`src/rtl/rr_tag_tree_pkg.sv`:
```
// Shared definitions for the round-robin tag tree: width helper, delay
// configuration encodings and the rule deciding which node depths are registered.
package rr_tag_tree_pkg;

    typedef enum int unsigned {
        DELAY_COMB = 0,
        DELAY_ODD  = 1,
        DELAY_ALL  = 2
    } delay_conf_e;

    // Ceiling log2, never below 1 so a single-leaf tree still has a 1-bit tag.
    function automatic int unsigned clog2(input int unsigned value);
        int unsigned r;
        r = 0;
        for (int unsigned i = 0; i < 32; i++) begin
            if ((32'd1 << i) < value) r = i + 1;
        end
        return (r == 0) ? 1 : r;
    endfunction

    function automatic bit node_registered(input int unsigned conf, input int unsigned depth);
        case (conf)
            DELAY_ODD: return depth[0];
            DELAY_ALL: return 1'b1;
            default:   return 1'b0;
        endcase
    endfunction

endpackage

```
`src/rtl/rr_tag_tree_node.sv`:
```
// Two-input arbitration node: child selection, round-robin pointer,
// optional output register and ack steering back to the chosen child.
module rr_tree_node
    import rr_tag_tree_pkg::*;
#(
    parameter int unsigned TAG_SZ       = 2,
    parameter bit          ENABLE_DELAY = 1'b0,
    parameter bit          FAIR         = 1'b1
)(
    input  logic              i_clk,
    input  logic              i_rst_n,
    input  logic              i_l_rdy,
    input  logic [TAG_SZ-1:0] i_l_tag,
    output logic              o_l_ack,
    input  logic              i_r_rdy,
    input  logic [TAG_SZ-1:0] i_r_tag,
    output logic              o_r_ack,
    output logic              o_rdy,
    output logic [TAG_SZ-1:0] o_tag,
    input  logic              i_ack
);

    logic              w_sel_l;
    logic              w_take;
    logic [TAG_SZ-1:0] w_sel_tag;
    logic              r_ptr;   // 0 prefers the left child on a tie

    assign w_sel_l   = i_l_rdy & (~i_r_rdy | ~FAIR | ~r_ptr);
    assign w_sel_tag = w_sel_l ? i_l_tag : i_r_tag;
    assign o_l_ack   = w_take & w_sel_l;
    assign o_r_ack   = w_take & i_r_rdy & ~w_sel_l;

    always_ff @(posedge i_clk or negedge i_rst_n) begin
        if (!i_rst_n) begin
            r_ptr <= 1'b0;
        end else if (FAIR && w_take && i_l_rdy && i_r_rdy) begin
            r_ptr <= ~r_ptr;
        end
    end

    generate
        if (ENABLE_DELAY) begin : g_reg
            logic              r_valid;
            logic [TAG_SZ-1:0] r_tag;

            // An empty or draining register accepts a new child every cycle.
            assign w_take = ~r_valid | i_ack;
            assign o_rdy  = r_valid;
            assign o_tag  = r_tag;

            always_ff @(posedge i_clk or negedge i_rst_n) begin
                if (!i_rst_n) begin
                    r_valid <= 1'b0;
                    r_tag   <= '0;
                end else if (w_take) begin
                    r_valid <= i_l_rdy | i_r_rdy;
                    r_tag   <= w_sel_tag;
                end
            end
        end else begin : g_comb
            assign w_take = i_ack & (i_l_rdy | i_r_rdy);
            assign o_rdy  = i_l_rdy | i_r_rdy;
            assign o_tag  = w_sel_tag;
        end
    endgenerate

endmodule

```
`src/rtl/rr_tag_tree.sv`:
```
// Heap of two-input round-robin nodes arbitrating N leaf requesters down to
// one tag/ready/ack handshake at the root.
module rr_tag_tree
    import rr_tag_tree_pkg::*;
#(
    parameter int unsigned N           = 4,
    parameter int unsigned TAG_SZ      = clog2(N),
    parameter int unsigned DELAY_CONF  = 1,
    parameter int unsigned FAIR        = 1,
    parameter int unsigned CUSTOM_TAGS = 0
)(
    input  logic                  clk,
    input  logic                  rst,
    output logic [TAG_SZ-1:0]     tag,
    output logic                  rdy,
    input  logic                  ack,
    input  logic [N-1:0]          rdy_in,
    output logic [N-1:0]          ack_out,
    input  logic [N*TAG_SZ-1:0]   custom_tags
);

    logic [TAG_SZ-1:0] w_leaf_tag [N];

    generate
        if (CUSTOM_TAGS != 0) begin : g_ctag
            for (genvar j = 0; j < N; j++) begin : g_leaf
                assign w_leaf_tag[j] = custom_tags[TAG_SZ*(j+1)-1 -: TAG_SZ];
            end
        end else begin : g_itag
            logic w_unused_tags;
            assign w_unused_tags = ^custom_tags;
            for (genvar j = 0; j < N; j++) begin : g_leaf
                assign w_leaf_tag[j] = TAG_SZ'(j);
            end
        end

        if (N == 1) begin : g_single
            logic w_unused_clk;
            assign w_unused_clk = clk;
            assign tag          = w_leaf_tag[0];
            assign rdy          = rdy_in[0];
            assign ack_out[0]   = ack & rdy_in[0] & rst;
        end else begin : g_tree
            // Each slot lives in its own generate scope so the tree is not one
            // self-referencing array; children and parents are reached by index.
            for (genvar k = 0; k < N - 1; k++) begin : g_node
                localparam int unsigned DEPTH = clog2(N - k);
                logic              w_l_rdy, w_r_rdy, w_o_rdy;
                logic              w_ack_in, w_l_ack, w_r_ack;
                logic [TAG_SZ-1:0] w_l_tag, w_r_tag, w_o_tag;

                if (2*k < N) begin : g_l_leaf
                    assign w_l_rdy = rdy_in[2*k];
                    assign w_l_tag = w_leaf_tag[2*k];
                end else begin : g_l_node
                    assign w_l_rdy = g_node[2*k-N].w_o_rdy;
                    assign w_l_tag = g_node[2*k-N].w_o_tag;
                end

                if (2*k + 1 < N) begin : g_r_leaf
                    assign w_r_rdy = rdy_in[2*k+1];
                    assign w_r_tag = w_leaf_tag[2*k+1];
                end else begin : g_r_node
                    assign w_r_rdy = g_node[2*k+1-N].w_o_rdy;
                    assign w_r_tag = g_node[2*k+1-N].w_o_tag;
                end

                if (k == N - 2) begin : g_root_ack
                    assign w_ack_in = ack;
                end else if ((N + k) % 2 == 0) begin : g_ack_l
                    assign w_ack_in = g_node[(N+k)/2].w_l_ack;
                end else begin : g_ack_r
                    assign w_ack_in = g_node[(N+k)/2].w_r_ack;
                end

                rr_tree_node #(
                    .TAG_SZ       (TAG_SZ),
                    .ENABLE_DELAY (node_registered(DELAY_CONF, DEPTH)),
                    .FAIR         (FAIR != 0)
                ) u_node (
                    .i_clk   (clk),
                    .i_rst_n (rst),
                    .i_l_rdy (w_l_rdy),
                    .i_l_tag (w_l_tag),
                    .o_l_ack (w_l_ack),
                    .i_r_rdy (w_r_rdy),
                    .i_r_tag (w_r_tag),
                    .o_r_ack (w_r_ack),
                    .o_rdy   (w_o_rdy),
                    .o_tag   (w_o_tag),
                    .i_ack   (w_ack_in)
                );
            end

            assign tag = g_node[N-2].w_o_tag;
            assign rdy = g_node[N-2].w_o_rdy;

            for (genvar j = 0; j < N; j++) begin : g_grant
                if (j % 2 == 0) begin : g_even
                    assign ack_out[j] = rst & g_node[j/2].w_l_ack;
                end else begin : g_odd
                    assign ack_out[j] = rst & g_node[j/2].w_r_ack;
                end
            end
        end
    endgenerate

endmodule

```
`config.mk`:
```
export PLATFORM = ihp-sg13g2
export DESIGN_NAME = rr_tag_tree
export DESIGN_NICKNAME = d
export VERILOG_FILES = /design/src/rtl/rr_tag_tree_pkg.sv /design/src/rtl/rr_tag_tree_node.sv /design/src/rtl/rr_tag_tree.sv
export SDC_FILE = /design/constraint.sdc
export NUM_CORES = 1
export LEC_CHECK = 0
export CORE_AREA = 24 24 87 90
export CTS_CLUSTER_SIZE = 4
export DETAILED_ROUTE_END_ITERATION = 10
export DIE_AREA = 0 0 111 114
export DONT_BUFFER_PORTS = 1
export PLACE_DENSITY = 0.3
export SETUP_SLACK_MARGIN = 0.4
export SLEW_MARGIN = 20
export SYNTH_ARGS = -nofsm -noshare
export SYNTH_HDL_FRONTEND = slang
export SYNTH_SLANG_ARGS = --single-unit
```
`constraint.sdc`:
```
create_clock -name clk -period 0.92 [get_ports clk]
set_clock_uncertainty 0.2 [all_clocks]
set_input_delay 0.092 -clock clk [delete_from_list [all_inputs] [get_ports clk]]
set_output_delay 0.092 -clock clk [all_outputs]
set_load 0.02 [all_outputs]
```
==> load_flow_metrics.sql, run 1 <==
INSERT INTO impl_metrics (metric_group, metric, value, unit) VALUES
('logic_synthesis', 'synth.area.top_cells', 'dfrbpq_1 (50%), nor2_1 (6.2%), o21ai_1 (6.2%)', ''),
('timing', 'rsz0062_at_grt', 'yes', ''),
('pwr', 'leakage', '188.4', 'nW'),
('global_route', 'grt_first_pass_wirelength', '2368', 'µm'),
('logic_synthesis', 'yosys_warnings', '1', ''),
('routing', 'wire_per_inst', '28.74', 'µm'),
('timing', 'final_critical_path_setup_slack', '-0.09059', 'ns'),
('logic_synthesis', 'primary_ff_master_synth', 'dfrbpq_1', ''),
('die', 'start_util', '15.51', '%'),
('logic_synthesis', 'netlist.area_leader.share', '49.85', '%'),
('die', 'floorplan.die.width', '111', 'µm'),
('hold_path', 'worst_hold_path_type', 'input pin to async pin', ''),
('routing', 'drc', '0', ''),
('worst_setup_path', 'path_buf_inv', '3', ''),
('logic_synthesis', 'synth_area_leader_cell', 'dfrbpq_1', ''),
('worst_setup_path', 'crit_start', 'g_tree.g_node[2].u_node.r_ptr', ''),
('routing', 'first_iter_violations', '30', ''),
('global_route', 'grt_use_total', '1.915', '%'),
('logic_synthesis', 'postSynthRegisterBits', '6', ''),
('cts', 'cts_sinks', '6', ''),
('timing', 'fanout_violations', '0', ''),
('timing', 'timing.slew.headroom', '91.95', '%'),
('cts', 'worst_setup_hold_path_clk_slew', '0.05', 'ns'),
('logic_synthesis', 'post_synth_inst_count', '36', ''),
('flow_run', 'max-cap-violations', '0', ''),
('die', 'ios', '22', ''),
('placed_design', 'port_buffers', '0', ''),
('placed_design', 'gpl.final_weighted_congestion', '0.4994', ''),
('pwr', 'vdd_ir_drop_max', '4.632', 'mV'),
('worst_setup_path', 'critical-path-top-cell-by-count', 'buf_1', ''),
('status', 'failing_checks', 'negative hold slack, negative setup slack', ''),
('finish', 'mostFrequentLayoutCell', 'buf_1', ''),
('worst_setup_path', 'gate_family_responsible_for_the_most_delay_along_the_worst_path', 'buffers and inverters', ''),
('die', 'core_region_area', '3803', 'µm²'),
('cts', 'numCtsBuffers', '3', ''),
('routing', 'dr_wl_metal4', '0', 'µm'),
('timing', 'min_period', '1.011', 'ns'),
('finish', 'final_cell_count_no_fill', '54', ''),
('routing', 'ant_nets', '0', ''),
('finish', 'area_delta_synth_final', '39.08', '%'),
('timing', 'fmax', '989.5', 'MHz'),
('status', 'outcome', 'finished with violations', ''),
('worst_setup_path', 'crit_path_max_incr_delay', '0.19', 'ns'),
('timing', 'hold_viol_final', '10', ''),
('pwr', 'finalPower', '0.9353', 'mW'),
('global_route', 'pin_count_of_the_biggest_net_entering_global_routing', '8', ''),
('finish', 'layout-drive-gt1-share', '40.74', '%'),
('worst_setup_path', 'timing.critical_path.required', '0.76', 'ns'),
('cts', 'clk_latency', '0.15', 'ns'),
('worst_setup_path', 'worst_path_max_delay_cell', 'dfrbpq_2', ''),
('routing', 'routed_via_density', '5.796', ''),
('cts', 'cts_max_path_buffers', '2', ''),
('worst_setup_path', 'reg_to_reg_critical_path_startpoint', 'g_tree.g_node[2].u_node.r_ptr', ''),
('global_route', 'grt_overflow_total', '0', ''),
('timing', 'finish_stage_setup_viols', '9', ''),
('routing', 'topRoutingLayerUsed', 'Metal3', ''),
('die', 'fp.dieArea', '12650', 'µm²'),
('timing', 'maxSlewViolCount', '0', ''),
('global_route', 'grt_antenna_before_repair', '0', ''),
('die', 'tapcell_count', '0', ''),
('finish', 'layout_common_cells', 'buf_1 (9), buf_2 (6), o21ai_1 (4), dfrbpq_2 (4)', ''),
('routing', 'vias', '313', ''),
('cts', 'clock_tree_from_tritoncts', 'built', ''),
('placed_design', 'place.detailed.hpwl', '1184', 'µm'),
('timing', 'worstMarginPinSlew', '0.2018', 'ns'),
('routing', 'drt-total-wl', '1552', 'µm'),
('logic_synthesis', 'syn_area', '589.7', 'µm²'),
('die', 'placement_rows', '16', ''),
('finish', 'final_net_count', '70', ''),
('timing', 'final.hold.worst_slack', '-0.1657', 'ns'),
('worst_setup_path', 'data_arrival_critical_path', '0.85', 'ns');
timing repair:
item                                   CTS  global route
resized for setup                        8             4
setup endpoints to repair               13            13
setup buffers                            4             6
pin swaps                                7             9
endpoints found under the hold margin   10            10
cloned                                   0             0
cells in the mapped netlist, types with 2 or more instances:
| master | n |
|---|---|
| o21ai_1 | 4 |
| dfrbpq_1 | 6 |
| nand4_1 | 2 |
| xnor2_1 | 2 |
| nor2_1 | 5 |
| nand3_1 | 2 |
| nand2_1 | 3 |
| nor3_1 | 3 |
flip-flops by register name (all words and copies together) (netlist names):
register and cells:
g_tree.g_node.u_node.o_tag 2, g_tree.g_node.u_node.o_rdy 1, g_tree.g_node.u_node.r_ptr 3
metal layers:
layer   global-route usage [%]  up-vias
Metal4                       0        0
Metal3                   3.950        0
Metal5                       0        -
Metal2                   3.625      148
Metal1                       -      165
through the flow:
stage               hold slack (ns)  area, µm²  worst slack, ns   TNS, ns  util (%)
finish                      -0.1657      820.1         -0.09059   -0.5664     21.56
global route                -0.1842      820.1          -0.1867    -1.345     21.56
CTS                         -0.1659      767.5          -0.1135   -0.5182     20.18
detailed placement        -0.006663      651.4         -0.03799  -0.05713     17.13
global placement          -0.006027      651.4        -0.009761  -0.01856     17.13
floorplan                  -0.01099      622.3          0.05825         0         -
worst paths after layout:
check | slack [ns] | cells after the start | endpoint
hold reg to reg | 0.10 | 1 | g_tree.g_node[0].u_node.r_ptr
setup reg to reg | -0.09 | 6 | g_tree.g_node[0].u_node.r_ptr
max in group asynchronous | 0.66 | 0 | g_tree.g_node[1].u_node.r_ptr
min in group clk | -0.14 | 2 | g_tree.g_node[0].u_node.r_ptr
setup / recovery | -0.09 | 6 | g_tree.g_node[0].u_node.r_ptr
hold / removal | -0.17 | 0 | g_tree.g_node[2].u_node.o_tag[0]
where the power goes:
group,internal (mW),switching [mW],total [mW]
clock network,0.0764,0.0701,0.147
logic,0.128,0.117,0.245
registers,0.487,0.0563,0.544
layout make-up:
cell class                 instances  area, µm²
inverter                           1      5.443
multi-input combinational         29      323.0
timing repair buffer              14      156.0
clock buffer                       4      34.47
sequential                         6      301.2
fill                             283       2983
cell families after synthesis:
kind of cell / synth area share [%]
DFF: 49.85
muxes: 3.385
and+or+nand+nor: 28.62
AOI/OAI and AO/OA: 9.846
xor gates and xnor gates: 7.385
buffers and inverters: 0.9231
Power figures use the tool's default switching activity.
==> run 2, diff against run 1 <==
--- a/config.mk
+++ b/config.mk
@@ -5,6 +5,7 @@
 export SDC_FILE = /design/constraint.sdc
 export NUM_CORES = 1
 export LEC_CHECK = 0
+export ABC_AREA = 1
 export CORE_AREA = 24 24 87 90
 export CTS_CLUSTER_SIZE = 4
 export DETAILED_ROUTE_END_ITERATION = 10
==> load_flow_metrics.sql, run 2 <==
INSERT INTO impl_metrics (metric_group, metric, value, unit) VALUES
('status', 'outcome', 'finished with violations', ''),
('status', 'failing_checks', 'negative hold slack, negative setup slack', ''),
('placed_design', 'port_buffers', '0', ''),
('cts', 'cts_sinks', '6', ''),
('die', 'start_util', '18.42', '%'),
('routing', 'drc', '0', ''),
('global_route', 'grt_antenna_before_repair', '0', ''),
('logic_synthesis', 'synth.area.top_cells', 'dfrbpq_1 (42%), nand2_1 (9.3%), nand2_2 (7.8%)', ''),
('timing', 'rsz0062_at_grt', 'yes', ''),
('pwr', 'leakage', '180.9', 'nW'),
('logic_synthesis', 'syn_area', '700.4', 'µm²'),
('worst_setup_path', 'rr_endpoint', 'g_tree.g_node[0].u_node.r_ptr', ''),
('logic_synthesis', 'post_synth_inst_count', '50', ''),
('pwr', 'power.switching_fraction', '26.50', '%'),
('cts', 'worst_setup_hold_path_clk_slew', '0.04', 'ns'),
('logic_synthesis', 'synth.avg_cell_area', '14.01', 'µm²'),
('timing', 'maxSlewViolCount', '0', ''),
('die', 'placement_rows', '16', ''),
('timing', 'fanout_violations', '0', ''),
('worst_setup_path', 'max_fanout_on_critical_path', '3', ''),
('timing', 'hold_viol_final', '10', ''),
('die', 'floorplan.die.width', '111', 'µm'),
('cts', 'cts_max_path_buffers', '2', ''),
('placed_design', 'gpl.final_weighted_congestion', '0.4890', ''),
('pwr', 'pwr-share-clk', '14.9', '%'),
('finish', 'area_delta_synth_final', '33.94', '%'),
('pwr', 'internal_power', '0.6712', 'mW'),
('routing', 'drt-total-wl', '1597', 'µm'),
('logic_synthesis', 'yosys_warnings', '1', ''),
('global_route', 'pin_count_of_the_biggest_net_entering_global_routing', '9', ''),
('die', 'floorplan.die.height', '114', 'µm'),
('routing', 'vias', '363', ''),
('worst_setup_path', 'crit_start', 'g_tree.g_node[2].u_node.o_rdy', ''),
('pwr', 'power_density_relative_to_cell_area', '973.8', 'nW/µm²'),
('logic_synthesis', 'synthesis.nets', '65', ''),
('logic_synthesis', 'primary_ff_master_synth', 'dfrbpq_1', ''),
('logic_synthesis', 'synth_area_leader_cell', 'dfrbpq_1', ''),
('finish', 'layout_common_cells', 'buf_1 (12), buf_2 (8), nand2_2 (7), nand2_1 (7), nor2_2 (6)', ''),
('cts', 'clock_tree_from_tritoncts', 'built', ''),
('worst_setup_path', 'end_kind', 'output pin', ''),
('cts', 'numCtsBuffers', '3', ''),
('finish', 'mostFrequentLayoutCell', 'buf_1', ''),
('worst_setup_path', 'data_arrival_critical_path', '0.75', 'ns'),
('routing', 'first_iter_violations', '13', ''),
('die', 'ios', '22', ''),
('placed_design', 'post_dp_cell_area', '769.3', 'µm²'),
('logic_synthesis', 'synth_sequential_area_ratio', '41.97', '%'),
('global_route', 'via_count_of_the_first_global_routing_pass', '403', ''),
('finish', 'largest_register_ffs', '3', ''),
('finish', 'design_area', '938.0', 'µm²'),
('finish', 'final_net_count', '88', ''),
('flow_run', 'max-cap-violations', '0', ''),
('finish', 'largest-register', 'g_tree.g_node.u_node.r_ptr', ''),
('finish', 'layout-drive-gt1-share', '48.61', '%'),
('timing', 'final.hold.worst_slack', '-0.1602', 'ns'),
('routing', 'firstDrtPassIters', '2', ''),
('die', 'fp.dieArea', '12650', 'µm²'),
('logic_synthesis', 'count_of_cell_types_in_the_netlist', '15', ''),
('cts', 'root_buffer', 'buf_2', ''),
('logic_synthesis', 'yosys-top-cells-count', 'nand2_1 (9), dfrbpq_1 (6), inv_1 (5), nand2_2 (5), nand3_1 (5)', ''),
('finish', 'insertedDiodeCount', '0', ''),
('pwr', 'pwr-share-comb', '26.5', '%'),
('logic_synthesis', 'synth.most_common_cell', 'nand2_1', ''),
('global_route', 'grt_use_total', '1.915', '%'),
('global_route', 'grt_overflow_total', '0', ''),
('global_route', 'grt_first_pass_wirelength', '2476', 'µm'),
('timing', 'min_period_over_period', '113.0', '%'),
('worst_setup_path', 'timing.critical_path.required', '0.63', 'ns'),
('hold_path', 'worst_hold_path_type', 'input pin to async pin', ''),
('timing', 'timing.slew.headroom', '95.29', '%'),
('worst_setup_path', 'r2r.worst_path.cells', '6', ''),
('timing', 'fmax', '961.8', 'MHz'),
('timing', 'min_period', '1.040', 'ns'),
('cts', 'clock_tree.htree_level_count', '1', ''),
('worst_setup_path', 'reg_to_reg_critical_path_startpoint', 'g_tree.g_node[2].u_node.o_rdy', ''),
('routing', 'routed_via_density', '5.042', ''),
('worst_setup_path', 'setup.worst_path.end', 'ack_out[0]', ''),
('logic_synthesis', 'postSynthRegisterBits', '6', ''),
('pwr', 'vdd_ir_drop_max', '3.438', 'mV'),
('timing', 'finish_stage_setup_viols', '6', ''),
('worst_setup_path', 'worst_setup_sp_type', 'flop', ''),
('routing', 'ant_nets', '0', ''),
('finish', 'layout.filler_cells', '285', ''),
('pwr', 'switching_power', '0.2421', 'mW'),
('routing', 'wire_per_inst', '22.18', 'µm'),
('logic_synthesis', 'netlist.area_leader.share', '41.97', '%'),
('placed_design', 'place.detailed.hpwl', '1291', 'µm'),
('timing', 'final_critical_path_setup_slack', '-0.1197', 'ns'),
('timing', 'worstMarginPinSlew', '0.1182', 'ns'),
('pwr', 'seq_power_share', '58.6', '%'),
('worst_setup_path', 'worst-setup-path-type', 'flop to output pin', ''),
('die', 'tapcell_count', '0', ''),
('worst_setup_path', 'reg2reg_setup_slack', '-0.04', 'ns'),
('cts', 'clk_latency', '0.15', 'ns'),
('die', 'core_region_area', '3803', 'µm²');
==> run 2: logic make-up after synthesis <==
family	share of synthesized area, %
AO/OA/AOI/OAI	4.140
AND/OR/NAND/NOR	42.75
XOR/XNOR	2.073
flip-flops	41.97
buffers and inverters	9.068
==> run 2: power groups by stage <==
stage          Clock (mW)  Combinational (mW)  Sequential [mW]
2_1_floorplan           0               0.143            0.516
3_5_place_dp            0               0.187            0.529
3_3_place_gp            0               0.185            0.533
4_1_cts             0.140               0.224            0.541
5_1_grt             0.159               0.267            0.550
6_report            0.136               0.242            0.535
==> run 2: how the worst min path moves through the flow <==
stage	startpoint	to	slack, ns	cells after the start
2_1_floorplan	rst	g_tree.g_node[0].u_node.r_ptr	-0.01	0
3_3_place_gp	rst	g_tree.g_node[0].u_node.r_ptr	-0.004	0
3_5_place_dp	rst	g_tree.g_node[2].u_node.r_ptr	-0.002	0
4_1_cts	rst	g_tree.g_node[2].u_node.r_ptr	-0.16	0
5_1_grt	rst	g_tree.g_node[0].u_node.r_ptr	-0.18	0
6_report	rst	g_tree.g_node[0].u_node.r_ptr	-0.16	0
==> run 2: routing by layer <==
metal	track usage [%]	wire (µm)
Metal5	0	0
Metal4	0	0
Metal3	3.438	809
Metal2	4.319	787
==> run 2: layout make-up <==
type	count	area [µm²]	area share (%)
Clock buffer	4	34.47	3.675
Sequential cell	6	299.4	31.91
Inverter	9	63.50	6.770
Timing Repair Buffer	18	172.4	18.38
Multi-Input combinational cell	35	368.3	39.26
==> run 2: what timing repair did <==
action | CTS | global route
pin swaps | 3 | 1
endpoints found under the setup margin | 13 | 13
endpoints found under the hold margin | 10 | 10
setup buffers | 8 | 2
resized for setup | 10 | 3
==> run 2: worst max-delay path, stage by stage (launching register included) <==
cell and delay [ns]:
dfrbpq_2 0.18, nor2b_2 0.09, inv_2 0.04, nand2_2 0.06, buf_1 0.08, nor2_2 0.06
buf_8 0.09
==> run 2: per-stage QoR <==
step	setup slack (ns)	TNS [ns]	std cells	total power, mW	util, %
floorplan	0.02710	0	50	0.6593	-
global placement	0.003291	0	58	0.7185	20.23
detailed placement	-0.008566	-0.008566	58	0.7152	20.23
CTS	-0.1335	-0.5282	70	0.9055	24.14
global route	-0.2013	-1.024	72	0.9762	24.67
finish	-0.1197	-0.4563	72	0.9135	24.67
